### src/rtl/bp_pkg.sv
// Shared types and the saturating-counter step for the branch history table.
// Imported by the update queue and the table controller.
package bp_pkg;

    typedef enum logic [1:0] {
        SNT = 2'b00,
        WNT = 2'b01,
        WT  = 2'b10,
        ST  = 2'b11
    } bp_ctr_t;

    typedef enum logic {
        INIT = 1'b0,
        RUN  = 1'b1
    } bp_state_t;

    localparam bp_ctr_t BP_INIT_CTR = WNT;

    function automatic bp_ctr_t bp_ctr_next(input bp_ctr_t ctr, input logic taken);
        bp_ctr_t result;
        result = ctr;
        if (taken) begin
            if (ctr != ST) begin
                result = bp_ctr_t'(ctr + 2'd1);
            end
        end else begin
            if (ctr != SNT) begin
                result = bp_ctr_t'(ctr - 2'd1);
            end
        end
        return result;
    endfunction

endpackage

### src/rtl/bp_update_fifo.sv
// Small FIFO holding resolved-branch updates between execute and the table.
// A pop reads the current head, so an entry pushed this cycle is never popped this cycle.
module bp_update_fifo
    import bp_pkg::*;
#(
    parameter int DEPTH = 2,
    parameter int WIDTH = 8
) (
    input  logic             clk,
    input  logic             reset,
    input  logic             push,
    input  logic [WIDTH-1:0] push_data,
    input  logic             pop,
    input  logic             flush,
    output logic [WIDTH-1:0] pop_data,
    output logic             full,
    output logic             empty
);

    localparam int AW = (DEPTH > 1) ? $clog2(DEPTH) : 1;

    logic [AW-1:0]    wr_ptr_q, wr_ptr_d;
    logic [AW-1:0]    rd_ptr_q, rd_ptr_d;
    logic [AW:0]      count_q, count_d;
    logic [WIDTH-1:0] mem_q [DEPTH];
    logic [WIDTH-1:0] mem_d [DEPTH];
    logic             do_push;
    logic             do_pop;

    assign full     = (count_q == (AW+1)'(DEPTH));
    assign empty    = (count_q == '0);
    assign pop_data = mem_q[rd_ptr_q];
    assign do_push  = push & ~full;
    assign do_pop   = pop & ~empty;

    always_comb begin
        wr_ptr_d = wr_ptr_q;
        rd_ptr_d = rd_ptr_q;
        count_d  = count_q;
        mem_d    = mem_q;
        if (do_push) begin
            mem_d[wr_ptr_q] = push_data;
            wr_ptr_d = (wr_ptr_q == AW'(DEPTH-1)) ? '0 : AW'(wr_ptr_q + 1'b1);
        end
        if (do_pop) begin
            rd_ptr_d = (rd_ptr_q == AW'(DEPTH-1)) ? '0 : AW'(rd_ptr_q + 1'b1);
        end
        count_d = count_q + (AW+1)'(do_push) - (AW+1)'(do_pop);
        // Flush discards whatever is pending, including a same-cycle push.
        if (flush) begin
            wr_ptr_d = '0;
            rd_ptr_d = '0;
            count_d  = '0;
        end
    end

    always_ff @(posedge clk) begin
        if (reset) begin
            wr_ptr_q <= '0;
            rd_ptr_q <= '0;
            count_q  <= '0;
        end else begin
            wr_ptr_q <= wr_ptr_d;
            rd_ptr_q <= rd_ptr_d;
            count_q  <= count_d;
        end
    end

    always_ff @(posedge clk) begin
        mem_q <= mem_d;
    end

endmodule

### src/rtl/branch_history_ctrl.sv
// Table of 2-bit saturating counters giving taken/not-taken predictions to fetch,
// trained by a queue of resolved outcomes and initialized by a one-entry-per-cycle sweep.
module branch_history_ctrl
    import bp_pkg::*;
#(
    parameter int XLEN      = 32,
    parameter int ENTRIES   = 64,
    parameter int INDEX_W   = $clog2(ENTRIES),
    parameter int UPD_DEPTH = 2
) (
    input  logic            clk,
    input  logic            reset,
    input  logic [XLEN-1:0] lookup_pc,
    input  logic            lookup_is_branch,
    output logic            pred_taken,
    output logic            init_busy,
    input  logic            bht_clear,
    input  logic            upd_valid,
    input  logic [XLEN-1:0] upd_pc,
    input  logic            upd_taken,
    output logic            upd_ready
);

    localparam int UPD_W = INDEX_W + 1;

    bp_state_t          state_q, state_d;
    logic [INDEX_W-1:0] init_idx_q, init_idx_d;
    bp_ctr_t            table_q [ENTRIES];
    bp_ctr_t            table_d [ENTRIES];

    logic [INDEX_W-1:0] lookup_idx;
    logic [UPD_W-1:0]   push_entry;
    logic [UPD_W-1:0]   head_entry;
    logic [INDEX_W-1:0] head_idx;
    logic               head_taken;
    logic               fifo_push;
    logic               fifo_pop;
    logic               fifo_full;
    logic               fifo_empty;
    logic               unused_pc_bits;

    assign lookup_idx     = lookup_pc[INDEX_W+1:2];
    assign push_entry     = {upd_pc[INDEX_W+1:2], upd_taken};
    assign head_idx       = head_entry[UPD_W-1:1];
    assign head_taken     = head_entry[0];
    assign unused_pc_bits = ^{lookup_pc[XLEN-1:INDEX_W+2], lookup_pc[1:0],
                              upd_pc[XLEN-1:INDEX_W+2], upd_pc[1:0]};

    assign init_busy  = (state_q == INIT);
    assign upd_ready  = ~fifo_full & ~init_busy;
    assign fifo_push  = upd_valid & upd_ready;
    assign pred_taken = lookup_is_branch & ~init_busy & table_q[lookup_idx][1];

    bp_update_fifo #(
        .DEPTH (UPD_DEPTH),
        .WIDTH (UPD_W)
    ) u_upd_fifo (
        .clk       (clk),
        .reset     (reset),
        .push      (fifo_push),
        .push_data (push_entry),
        .pop       (fifo_pop),
        .flush     (bht_clear),
        .pop_data  (head_entry),
        .full      (fifo_full),
        .empty     (fifo_empty)
    );

    always_comb begin
        state_d    = state_q;
        init_idx_d = init_idx_q;
        table_d    = table_q;
        fifo_pop   = 1'b0;
        case (state_q)
            INIT: begin
                table_d[init_idx_q] = BP_INIT_CTR;
                if (bht_clear) begin
                    init_idx_d = '0;
                end else if (init_idx_q == INDEX_W'(ENTRIES-1)) begin
                    state_d    = RUN;
                    init_idx_d = '0;
                end else begin
                    init_idx_d = INDEX_W'(init_idx_q + 1'b1);
                end
            end
            RUN: begin
                // A clear drops the pending queue instead of draining its head.
                if (bht_clear) begin
                    state_d    = INIT;
                    init_idx_d = '0;
                end else if (!fifo_empty) begin
                    fifo_pop          = 1'b1;
                    table_d[head_idx] = bp_ctr_next(table_q[head_idx], head_taken);
                end
            end
            default: begin
                state_d    = INIT;
                init_idx_d = '0;
            end
        endcase
    end

    always_ff @(posedge clk) begin
        if (reset) begin
            state_q    <= INIT;
            init_idx_q <= '0;
        end else begin
            state_q    <= state_d;
            init_idx_q <= init_idx_d;
        end
    end

    always_ff @(posedge clk) begin
        table_q <= table_d;
    end

endmodule

### config.mk
export PLATFORM = ihp-sg13g2
export DESIGN_NAME = branch_history_ctrl
export DESIGN_NICKNAME = d
export VERILOG_FILES = /design/src/rtl/bp_pkg.sv /design/src/rtl/bp_update_fifo.sv /design/src/rtl/branch_history_ctrl.sv
export SDC_FILE = /design/constraint.sdc
export NUM_CORES = 1
export LEC_CHECK = 0
export ABC_AREA = 1
export BUFFER_PORTS_ARGS = -buffer_cell sg13g2_buf_2
export CAP_MARGIN = 30
export CORE_MARGIN = 30
export CORE_UTILIZATION = 40
export CTS_CLUSTER_SIZE = 4
export DETAILED_ROUTE_END_ITERATION = 10
export PLACE_DENSITY = 0.61
export SYNTH_ARGS = -nofsm -noshare
export SYNTH_HDL_FRONTEND = slang
export SYNTH_SLANG_ARGS = --single-unit
export TNS_END_PERCENT = 20
### constraint.sdc
create_clock -name clk -period 4.55 [get_ports clk]
set_input_delay 1.365 -clock clk [delete_from_list [all_inputs] [get_ports clk]]
set_output_delay 1.365 -clock clk [all_outputs]
set_load 0.02 [all_outputs]
Word level (Yosys, flattened, before mapping)
Index checks and enable logic that the tools add are counted.
{"block": "totals", "register_bits": 153, "out_inout_bits": 3}
{"block": "classes", "add_sub_neg": 7, "order_cmp": 8, "n_eq_ne": 6, "muxes": 39, "bitwise_logic": 17, "n_reduce_logical": 7}
{"operator": "128-bit two-way mux", "count": 2}
{"operator": "128-bit case mux with 2 select lines", "count": 1}
{"operator": "128-bit bitwise mux", "count": 1}
{"operator": "64-bit AND", "count": 1}
{"operator": "64-bit NOT", "count": 1}
{"operator": "64-bit bitwise OR", "count": 1}
{"operator": "7-bit two-way mux", "count": 4}
{"operator": "2-bit binary-select mux with 6-bit select", "count": 2}
{"operator": "2-bit demux with 6-bit select", "count": 2}
{"operator": "2-bit two-way mux", "count": 12}
{"operator": "7-bit greater-or-equal comparator, second input constant", "count": 3}
{"operator": "6-bit NOT with 7-bit output", "count": 3}
{"operator": "6-bit two-way mux", "count": 3}
{"operator": "14-bit bitwise mux", "count": 1}
{"operator": "7-bit by 1-bit less-than comparator with 1-bit output, second input constant", "count": 2}
{"operator": "6-bit case mux with 2 select lines", "count": 1}
{"operator": "1-bit two-way mux", "count": 8}
{"operator": "2-bit != test, second input constant", "count": 4}
{"operator": "7-bit demux with 1-bit select", "count": 1}
{"operator": "6-bit by 1-bit adder with 6-bit output, second input constant", "count": 1}
{"operator": "1-bit AND", "count": 6}
{"operator": "6-bit == test, second input constant", "count": 1}
{"operator": "2-bit greater-or-equal comparator, second input constant", "count": 2}
{"operator": "1-bit NOT with 2-bit output", "count": 2}
{"operator": "14 further kinds", "count": 19}

Depth between registers and ports, before layout
Gate-level depths: netlist (run 1).
{"block": "logic_depth", "word_depth": 18, "depth_mapped": 20, "depth_no_buf": 17}

Modules after synthesis
A second synthesis (run 1) with hierarchy kept.
{"block": "unflattened", "hier_cells": 1746, "hier_area_um2": 21566.7}
{"mod": "branch_history_ctrl", "instances": 1, "cells_per_inst": 1648, "area_each_um2": 19937.3, "seq_area_each_um2": 6613.5}
{"mod": "bp_update_fifo", "instances": 1, "cells_per_inst": 98, "area_each_um2": 1629.3, "seq_area_each_um2": 881.8}

Worst setup path after synthesis (run 1)
OpenSTA, ideal clock, no wires.
{"block": "synth_timing", "path_kind": "input-to-output", "startpoint": "input lookup_pc[2]", "endpoint": "output pred_taken", "t_arrival_ps": 2275, "required_time_ps": 3185, "slack_ps": 910, "path_stages": 9, "n_path_buf": 2, "cell_sequence": "buf_1 -> inv_1 -> buf_1 -> nand3_1 -> nand3_1 -> nand3_1 -> nand3_1 -> nand3b_1 -> a21oi_1"}
{"block": "synth_between", "elab_chain_len": 5}
{"item": "start: declaration", "line": "branch_history_ctrl.sv:13", "rtl": "input logic [XLEN-1:0] lookup_pc,"}
{"item": "6-bit NOT with 7-bit output (implied by the code)", "line": "branch_history_ctrl.sv:52", "rtl": "assign pred_taken = lookup_is_branch & ~init_busy & table_q[lookup_idx][1];"}
{"item": "2-bit binary-select mux with 6-bit select", "line": "branch_history_ctrl.sv:52"}
{"item": "2-bit two-way mux (implied by the code) (2 in a row)", "line": "branch_history_ctrl.sv:52"}
{"item": "1-bit AND", "line": "branch_history_ctrl.sv:52"}
{"item": "end: declaration", "line": "branch_history_ctrl.sv:15", "rtl": "output logic pred_taken,"}
Every way passes these cells. The select of a mux whose other input is x is not followed.

Worst setup path after layout (run 1)
{"block": "layout_timing", "startpoint": "input lookup_pc[4]", "endpoint": "output pred_taken"}
Same word-level chain as after synthesis.

==> results of run 1 <==
cells in the final DEF, fill, tap and decap left out:
master / instances
a22oi_1: 3
nor2b_1: 20
and2_1: 10
dfrbpq_1: 153
buf_1: 163
a21oi_1: 279
nand4_1: 2
nand3b_1: 13
inv_1: 129
buf_16: 16
buf_2: 20
nor3_2: 3
a221oi_1: 2
a21oi_2: 4
inv_4: 1
o21ai_1: 115
buf_8: 33
nand2_1: 275
nor3_1: 120
inv_2: 1
mux2_1: 1
nor2_1: 193
nand3_1: 155
nand2b_1: 12
tiehi: 153
a21o_1: 1
nand2_2: 15
nor2_2: 65
cells in the mapped netlist, types with 2 or more instances:
master      n
a21oi_1   279
nand2_1   275
nor2_1    193
nand3_1   155
dfrbpq_1  153
inv_1     122
nor3_1    120
o21ai_1   115
buf_1      84
nor2_2     65
nor2b_1    20
buf_4      19
buf_16     16
nand2_2    15
nand3b_1   13
nand2b_1   12
and2_1     10
buf_2       5
buf_8       5
a21oi_2     4
a22oi_1     3
nor3_2      3
a221oi_1    2
nand4_1     2
metal layers:
layer / track usage / wire, µm / vias up
Metal5: 0 / 23 / -
Metal4: 0.00465 / 3580 / 6
Metal3: 0.144 / 25900 / 478
Metal2: 0.208 / 27100 / 5758
Metal1: - / - / 6087
stage by stage:
stage	worst slack (ns)	utilization	cells
3_5_place_dp	0.574	0.419	1901
5_1_grt	0.494	0.449	1957
2_1_floorplan	0.910	-	1847
6_report	0.601	0.449	1957
4_1_cts	0.571	0.449	1957
3_3_place_gp	0.594	0.419	1901
worst max-delay path: stages:
cell     delay, ns
buf_2         0.10
inv_1         0.15
buf_1         0.18
nor2_1        0.06
nor3_1        0.09
o21ai_1       0.09
o21ai_1       0.06
nand2_1       0.07
nand3_1       0.05
nand3_1       0.08
a21oi_1       0.14
buf_2         0.15
final timing paths:
check	endpoint	startpoint
setup / recovery	pred_taken	lookup_pc[4]
hold / removal	u_upd_fifo.mem_q[11]	u_upd_fifo.mem_q[11]
setup reg to reg	table_q[27]	u_upd_fifo.rd_ptr_q
hold reg to reg	u_upd_fifo.mem_q[11]	u_upd_fifo.mem_q[11]
where the power goes:
group	switching [W]	internal, W
combinational	0.000236	0.0000907
sequential	0.0000363	0.00178
clock	0.000502	0.00105
logic make-up after synthesis:
| logic type | Yosys count | synth area share |
|---|---|---|
| and+or+nand+nor | 883 | 0.350 |
| other | 1 | 0.000345 |
| AOI/OAI and AO/OA | 404 | 0.176 |
| muxes | 1 | 0.000861 |
| buffers and inverters | 253 | 0.117 |
| DFF | 153 | 0.356 |
state kept, by name, summed over array words and instances (netlist names):
signal	flops
init_idx_q	6
state_q	1
table_q	128
u_upd_fifo.count_q	2
u_upd_fifo.mem_q	14
u_upd_fifo.rd_ptr_q	1
u_upd_fifo.wr_ptr_q	1
layout make-up:
cell class,instances,area share
Clock inverter,7,0.00164
Inverter,124,0.0293
Multi-Input combinational cell,1288,0.477
Tie cell,153,0.0477
Clock buffer,49,0.0646
Sequential cell,153,0.322
Timing Repair Buffer,183,0.0586
==> impl_metrics.toml, run 1 <==
[status]
status = "finished with violations"
failed_checks = "fanout limit"

[timing]
slew-limit-headroom = 0.600
finalSetupViolCount = 0
drv_fanout = 1
hold_ws_ns = 0.286
max_freq_mhz = 253
tightest_slew_ns = 1.00
finClkSkew_ns = 0.0220
hold_viol = 0
grt_setup_unrepaired = "false"
fin_crit_ns = 3.95
report.final.slew_viol_count = 0
period_share = 0.868
setup-tns-final_ns = 0

[logic_synthesis]
synth.distinct_cells = 29
synth_top_area_share = 0.356
yosysTopAreaCell = "dfrbpq_1"
syn-mean-instance-area_um2 = 12.4
synth_warnings = 1
yosysSeqAreaShare = 0.356
synthFlopType = "dfrbpq_1"
synth_area_leaders = "dfrbpq_1 36%, a21oi_1 12%, nand2_1 9.5%"
ys_ff_latch = 153
syn_inst = 1695
syn_area_um2 = 21100

[drt]
vias = 12300
wl_mm = 56.7
ant_nets = 0
drt_iter0_drc = 872
dr.pass1.iters = 4
via_per_inst = 6.30
drt-wirelength-per-cell_um = 29.0
drc_errors = 0

[global_routing]
grt_pass1_vias = 11800
grt_max_degree = 17
gr-total-overflow = 0
grt_antenna_before_repair = 0
grtUsageTotal = 0.0874
grt_pass1_wl_mm = 84.5

[floorplan]
taps = 0
dieArea_um2 = 83800
core_um2 = 51900
die_y_um = 289
fp-row-count = 60
die_x_um = 289
io_pins = 73
start_util = 0.406

[worst_setup_path]
worstPathRequired_ns = 3.18
cp_data_arrival_time_ns = 2.58
ff2ff_path_depth = 20
crit_fanout = 8
rrSetupSlack_ns = 1.19
end_kind = "output pin"
crit_type = "in2out"
critPathLaunchType = "input port"

[pwr]
ir_drop_uv = 4120
powerDensity_nw_per_um2 = 159
p_leak_nw = 1850
power.total_w = 0.00370

[final_layout]
finalInstanceArea_um2 = 23300
nNetsFinal = 2022
drive_above_1_share = 0.0807
fill_cells = 3354
synthToLayoutAreaGrowth_pct = 10.6
antenna_cells = 0
multi_input_area_um2 = 11100
seqCellArea_um2 = 7500

[placement]
numPortBuffers = 20
gp_congestion = 0.504
dpl-instance-area_um2 = 21800
dp_hpwl_mm = 42.9

[clock_network]
cts_root_buf = "buf_8"
cts.path.max_buffers = 3
cts_made_buffers = 49
clk_latency_ns = 0.39
postCtsSetupRepairBufs = 0
cts_sinks = 153
cts_tree = "done"
hold_buffers = 0
post_cts_resized = 0
cts.clk_slew.worst_paths_ns = 0.03
htree_levels = 5

[job]
maxCapViolCount = 0

[min_path]
min_path_cells = 2
hp-class = "reg2reg"
(Power assumes the default switching activity.)
==> inputs of run 2 (changes only) <==
- CORE_ASPECT_RATIO: not set -> 1.2
- SLEW_MARGIN: not set -> 20
- SYNTH_HIERARCHICAL: not set -> 1
==> impl_metrics.toml, run 2 <==
[floorplan]
taps = 0
fp-row-count = 67
core_um2 = 53600
dieArea_um2 = 85500
start_util = 0.402
die_y_um = 314
die_x_um = 272
io_pins = 73

[timing]
fin_crit_ns = 3.92
report.final.slew_viol_count = 0
tightest_slew_ns = 0.918
max_freq_mhz = 255
drv_fanout = 1
period_share = 0.862
finClkSkew_ns = 0.0124
setup-tns-final_ns = 0
hold_ws_ns = 0.284
grt_setup_unrepaired = "false"
finalSetupViolCount = 0
slew-limit-headroom = 0.634
hold_viol = 0

[final_layout]
mostFrequentLayoutCells = "264 x nor2_1, 257 x nand2_1, 204 x a21oi_1"
nNetsFinal = 2074
largest_reg_flops = 128
finalInstanceArea_um2 = 23800
synthToLayoutAreaGrowth_pct = 10.2
fin_cells = 2009
top_register = "table_q"
drive_above_1_share = 0.0742
antenna_cells = 0
reg_top3 = "table_q x128, u_upd_fifo/mem_q x14, init_idx_q x6"
layout_commonest_cell = "nor2_1"

[drt]
drt-wirelength-per-cell_um = 28.9
drc_errors = 0
vias = 12900
via_per_inst = 6.43
dr.pass1.iters = 4
wl_metal3_mm = 25.0
wl_metal2_mm = 28.0
metal4_length_mm = 5.08
ant_nets = 0
wl_mm = 58.0
drt_iter0_drc = 921

[pwr]
ir_drop_uv = 16900
powerDensity_nw_per_um2 = 157
p_leak_nw = 1930
power.total_w = 0.00373

[logic_synthesis]
yosysTopAreaCell = "dfrbpq_1"
synth_warnings = 4
yosysSeqAreaShare = 0.348
syn_area_um2 = 21600
netlist_top_cells_count = "264 x nor2_1, 257 x nand2_1, 204 x a21oi_1"
ys_ff_latch = 153
yosysMostFrequentCell = "nor2_1"
synthFlopType = "dfrbpq_1"
syn_inst = 1746
syn-mean-instance-area_um2 = 12.4
synth_area_leaders = "dfrbpq_1 35%, nor2_1 8.9%, nand2_1 8.6%"
synth_top_area_share = 0.348
synth.distinct_cells = 31

[global_routing]
grt_max_degree = 17
grtUsageTotal = 0.0894
gr-total-overflow = 0
grt_pass1_wl_mm = 86.3
grt_antenna_before_repair = 0
grt_pass1_vias = 12000

[clock_network]
cts.clk_slew.worst_paths_ns = 0.03
cts_root_buf = "buf_8"
postCtsSetupRepairBufs = 0
cts_tree = "done"
cts_sinks = 153
clk_latency_ns = 0.39
cts_made_buffers = 49
htree_levels = 5
post_cts_resized = 0
cts.path.max_buffers = 3
hold_buffers = 0

[worst_setup_path]
crit_type = "in2out"
critPathLaunchType = "input port"
cp_data_arrival_time_ns = 2.56
end_kind = "output pin"
crit_fanout = 8
worstPathRequired_ns = 3.18
rrSetupSlack_ns = 1.09

[placement]
numPortBuffers = 20
place_inst = 1953
gp_congestion = 0.506
dp_hpwl_mm = 43.9
dpl-instance-area_um2 = 22200

[job]
maxCapViolCount = 0

[min_path]
hp-class = "reg2reg"

[status]
failed_checks = "fanout limit"
status = "finished with violations"
==> run 2: changes by cell type after synthesis, moves of 11 or more <==
cell / delta
nor2_1: +71
inv_1: +39
o21ai_1: -18
nand2_1: -18
a21oi_1: -75
and2_1: +19
nor2_2: -25
buf_1: -11
a221oi_1: +20
a22oi_1: +26
==> run 2: cells by family (layout without fill, tap and decap cells) <==
kind of cell,count (synthesis),after routing,synth area share
AO/OA/AOI/OAI,360,360,0.161
XOR/XNOR,1,1,0.000673
buffers and inverters,287,399,0.126
flip-flops,153,153,0.348
multiplexers,8,8,0.00673
other,2,153,0.000673
AND/OR/NAND/NOR,935,935,0.358
==> run 2: power by group <==
group	switching, W	internal, W
Clock	0.000514	0.00105
Combinational	0.000196	0.0000810
Sequential	0.0000374	0.00185
Total	0.000748	0.00298
==> run 2: metal layers <==
metal,track usage,part of all wire
Metal2,0.223,0.48
Metal3,0.138,0.43
Metal4,0.00624,0.087
Metal5,0,0.00090
==> run 2: critical path, cell delays in order <==
cell,delay [ns]
buf_2,0.12
inv_1,0.15
buf_1,0.16
a21oi_1,0.09
o21ai_1,0.06
nand3_1,0.05
a21oi_1,0.08
o21ai_1,0.10
nand3_1,0.08
a21oi_1,0.15
buf_2,0.15
==> run 2: path summary, 6_finish.rpt <==
path | startpoint | to | depth (start not counted)
worst max-delay path | lookup_pc[4] | pred_taken | 11
worst min-delay path | u_upd_fifo/rd_ptr_q | u_upd_fifo/rd_ptr_q | 1
worst max register to register | u_upd_fifo/rd_ptr_q | table_q[89] | 20
worst min register to register | u_upd_fifo/rd_ptr_q | u_upd_fifo/rd_ptr_q | 1
==> run 2: final cells by class <==
| cell class | instances | area [µm²] |
|---|---|---|
| inverter | 165 | 927 |
| sequential | 153 | 7500 |
| fill | 3474 | 29800 |
| tie | 153 | 1110 |
| timing repair buffer | 178 | 1340 |
| clock inverter | 7 | 38.1 |
| multi-input combinational | 1304 | 11400 |
| clock buffer | 49 | 1500 |
==> run 2: metrics by stage <==
stage	util	worst slack, ns
after floorplan	-	0.926
after global placement	0.415	0.621
after detailed placement	0.415	0.632
after CTS	0.443	0.624
after global routing	0.443	0.502
final	0.443	0.627
==> inputs of run 3 (changes only) <==
- SYNTH_HIERARCHICAL: 1 -> not set
==> impl_metrics.toml, run 3 (synthesis results as in run 1) <==
[worst_setup_path]
path_delay_family = "buffers and inverters"
ff2ff_path_depth = 21
r2r_end = "table_q[117]"
worstPathRequired_ns = 3.18
crit_fanout = 8
critical_path_depth = 12
timing.rr.start = "u_upd_fifo.rd_ptr_q"
critPathBufInv = 5
cpMaxStageDelayCell = "buf_1"
crit_start = "lookup_pc[4]"
rrSetupSlack_ns = 1.05
end_kind = "output pin"
crit_type = "in2out"
cp_data_arrival_time_ns = 2.75
critPathLaunchType = "input port"
max_stage_delay_ns = 0.20
crit_chain = "buf_2, buf_1, buf_1, buf_1, a21oi_1, o21ai_1, nand3_1, nand3_1, nand3_1, nand3b_1, a21oi_1, buf_2"

[clock_network]
post_cts_resized = 0
cts_root_buf = "buf_8"
cts_tree = "done"
cts_sinks = 153
cts.path.max_buffers = 3
hold_buffers = 0
cts.clk_slew.worst_paths_ns = 0.03
htree_levels = 5
postCtsSetupRepairBufs = 0
cts_made_buffers = 49
clk_latency_ns = 0.39

[drt]
vias = 12400
drc_errors = 0
drt-wirelength-per-cell_um = 28.7
drt_iter0_drc = 1007
wl_metal3_mm = 24.2
via_per_inst = 6.35
dr.pass1.iters = 5
wl_mm = 55.9
ant_nets = 0
wl_metal2_mm = 26.1
metal4_length_mm = 5.55
highest_layer = "Metal5"

[placement]
numPortBuffers = 20
dpl-instance-area_um2 = 21700
dp_hpwl_mm = 42.3
gp_congestion = 0.502

[global_routing]
grt_max_degree = 17
grt_pass1_wl_mm = 83.0
grtUsageTotal = 0.0867
grt_antenna_before_repair = 0
grt_pass1_vias = 11600
gr-total-overflow = 0

[timing]
fin_crit_ns = 4.11
setup-tns-final_ns = 0
finalSetupViolCount = 0
grt_setup_unrepaired = "false"
hold_ws_ns = 0.290
hold_viol = 0
period_share = 0.903
drv_fanout = 1
tightest_slew_ns = 0.987
max_freq_mhz = 243
slew-limit-headroom = 0.607
finClkSkew_ns = 0.0153
report.final.slew_viol_count = 0

[floorplan]
taps = 0
fp-row-count = 66
die_x_um = 269
start_util = 0.404
die_y_um = 311
dieArea_um2 = 83900
core_um2 = 52100
io_pins = 73

[final_layout]
drive_above_1_share = 0.0826
nNetsFinal = 2015
antenna_cells = 0
layout_commonest_cell = "a21oi_1"
reg_top3 = "table_q x128, u_upd_fifo.mem_q x14, init_idx_q x6"
top_register = "table_q"
finalInstanceArea_um2 = 23300
mostFrequentLayoutCells = "279 x a21oi_1, 275 x nand2_1, 193 x nor2_1"
largest_reg_flops = 128
utilization = 0.446
synthToLayoutAreaGrowth_pct = 10.4
fill_cells = 3343

[min_path]
min_path_cells = 2
min_to = "u_upd_fifo.mem_q[12]"
hp-class = "reg2reg"
worstHoldStart = "u_upd_fifo.mem_q[12]"

[status]
status = "finished with violations"
failed_checks = "fanout limit"

[pwr]
powerDensity_nw_per_um2 = 159
p_leak_nw = 1870
ir_drop_uv = 3640
power.total_w = 0.00370

[job]
maxCapViolCount = 0
==> run 3: metal layers <==
layer	up-vias	GRT usage
Metal5	-	0
Metal4	12	0.00510
Metal3	665	0.136
Metal2	5616	0.214
Metal1	6091	-
==> run 3: stage by stage <==
stage	worst slack [ns]	instances
after CTS	0.464	1950
after floorplan	0.910	1847
after global placement	0.474	1894
after detailed placement	0.463	1894
final	0.440	1950
after global routing	0.326	1950
==> run 3: layout make-up <==
class,instances,area [µm²],share of cell area
multi-input cells,1288,11100,0.478
repair buffers,176,1320,0.0567
clock buffers,49,1500,0.0647
tie cells,153,1110,0.0478
flip-flops and latches,153,7500,0.322
inverters,124,682,0.0293
clock inverters,7,38.1,0.00164
==> run 3: power by group <==
group	switching (W)	internal (W)
clock network	0.000507	0.00105
logic	0.000234	0.0000894
registers	0.0000353	0.00178
total	0.000776	0.00292
==> run 3: worst max-delay path by stage <==
| stage | endpoint | slack, ns |
|---|---|---|
| after floorplan | pred_taken | 0.91 |
| after global placement | pred_taken | 0.47 |
| after detailed placement | pred_taken | 0.46 |
| after global routing | pred_taken | 0.33 |
| final | pred_taken | 0.44 |
| after CTS | pred_taken | 0.46 |
==> run 3: worst min-delay path: stages (launching register included) <==
cell and delay (ns):
dfrbpq_1 0.17, nand2_1 0.04, o21ai_1 0.04
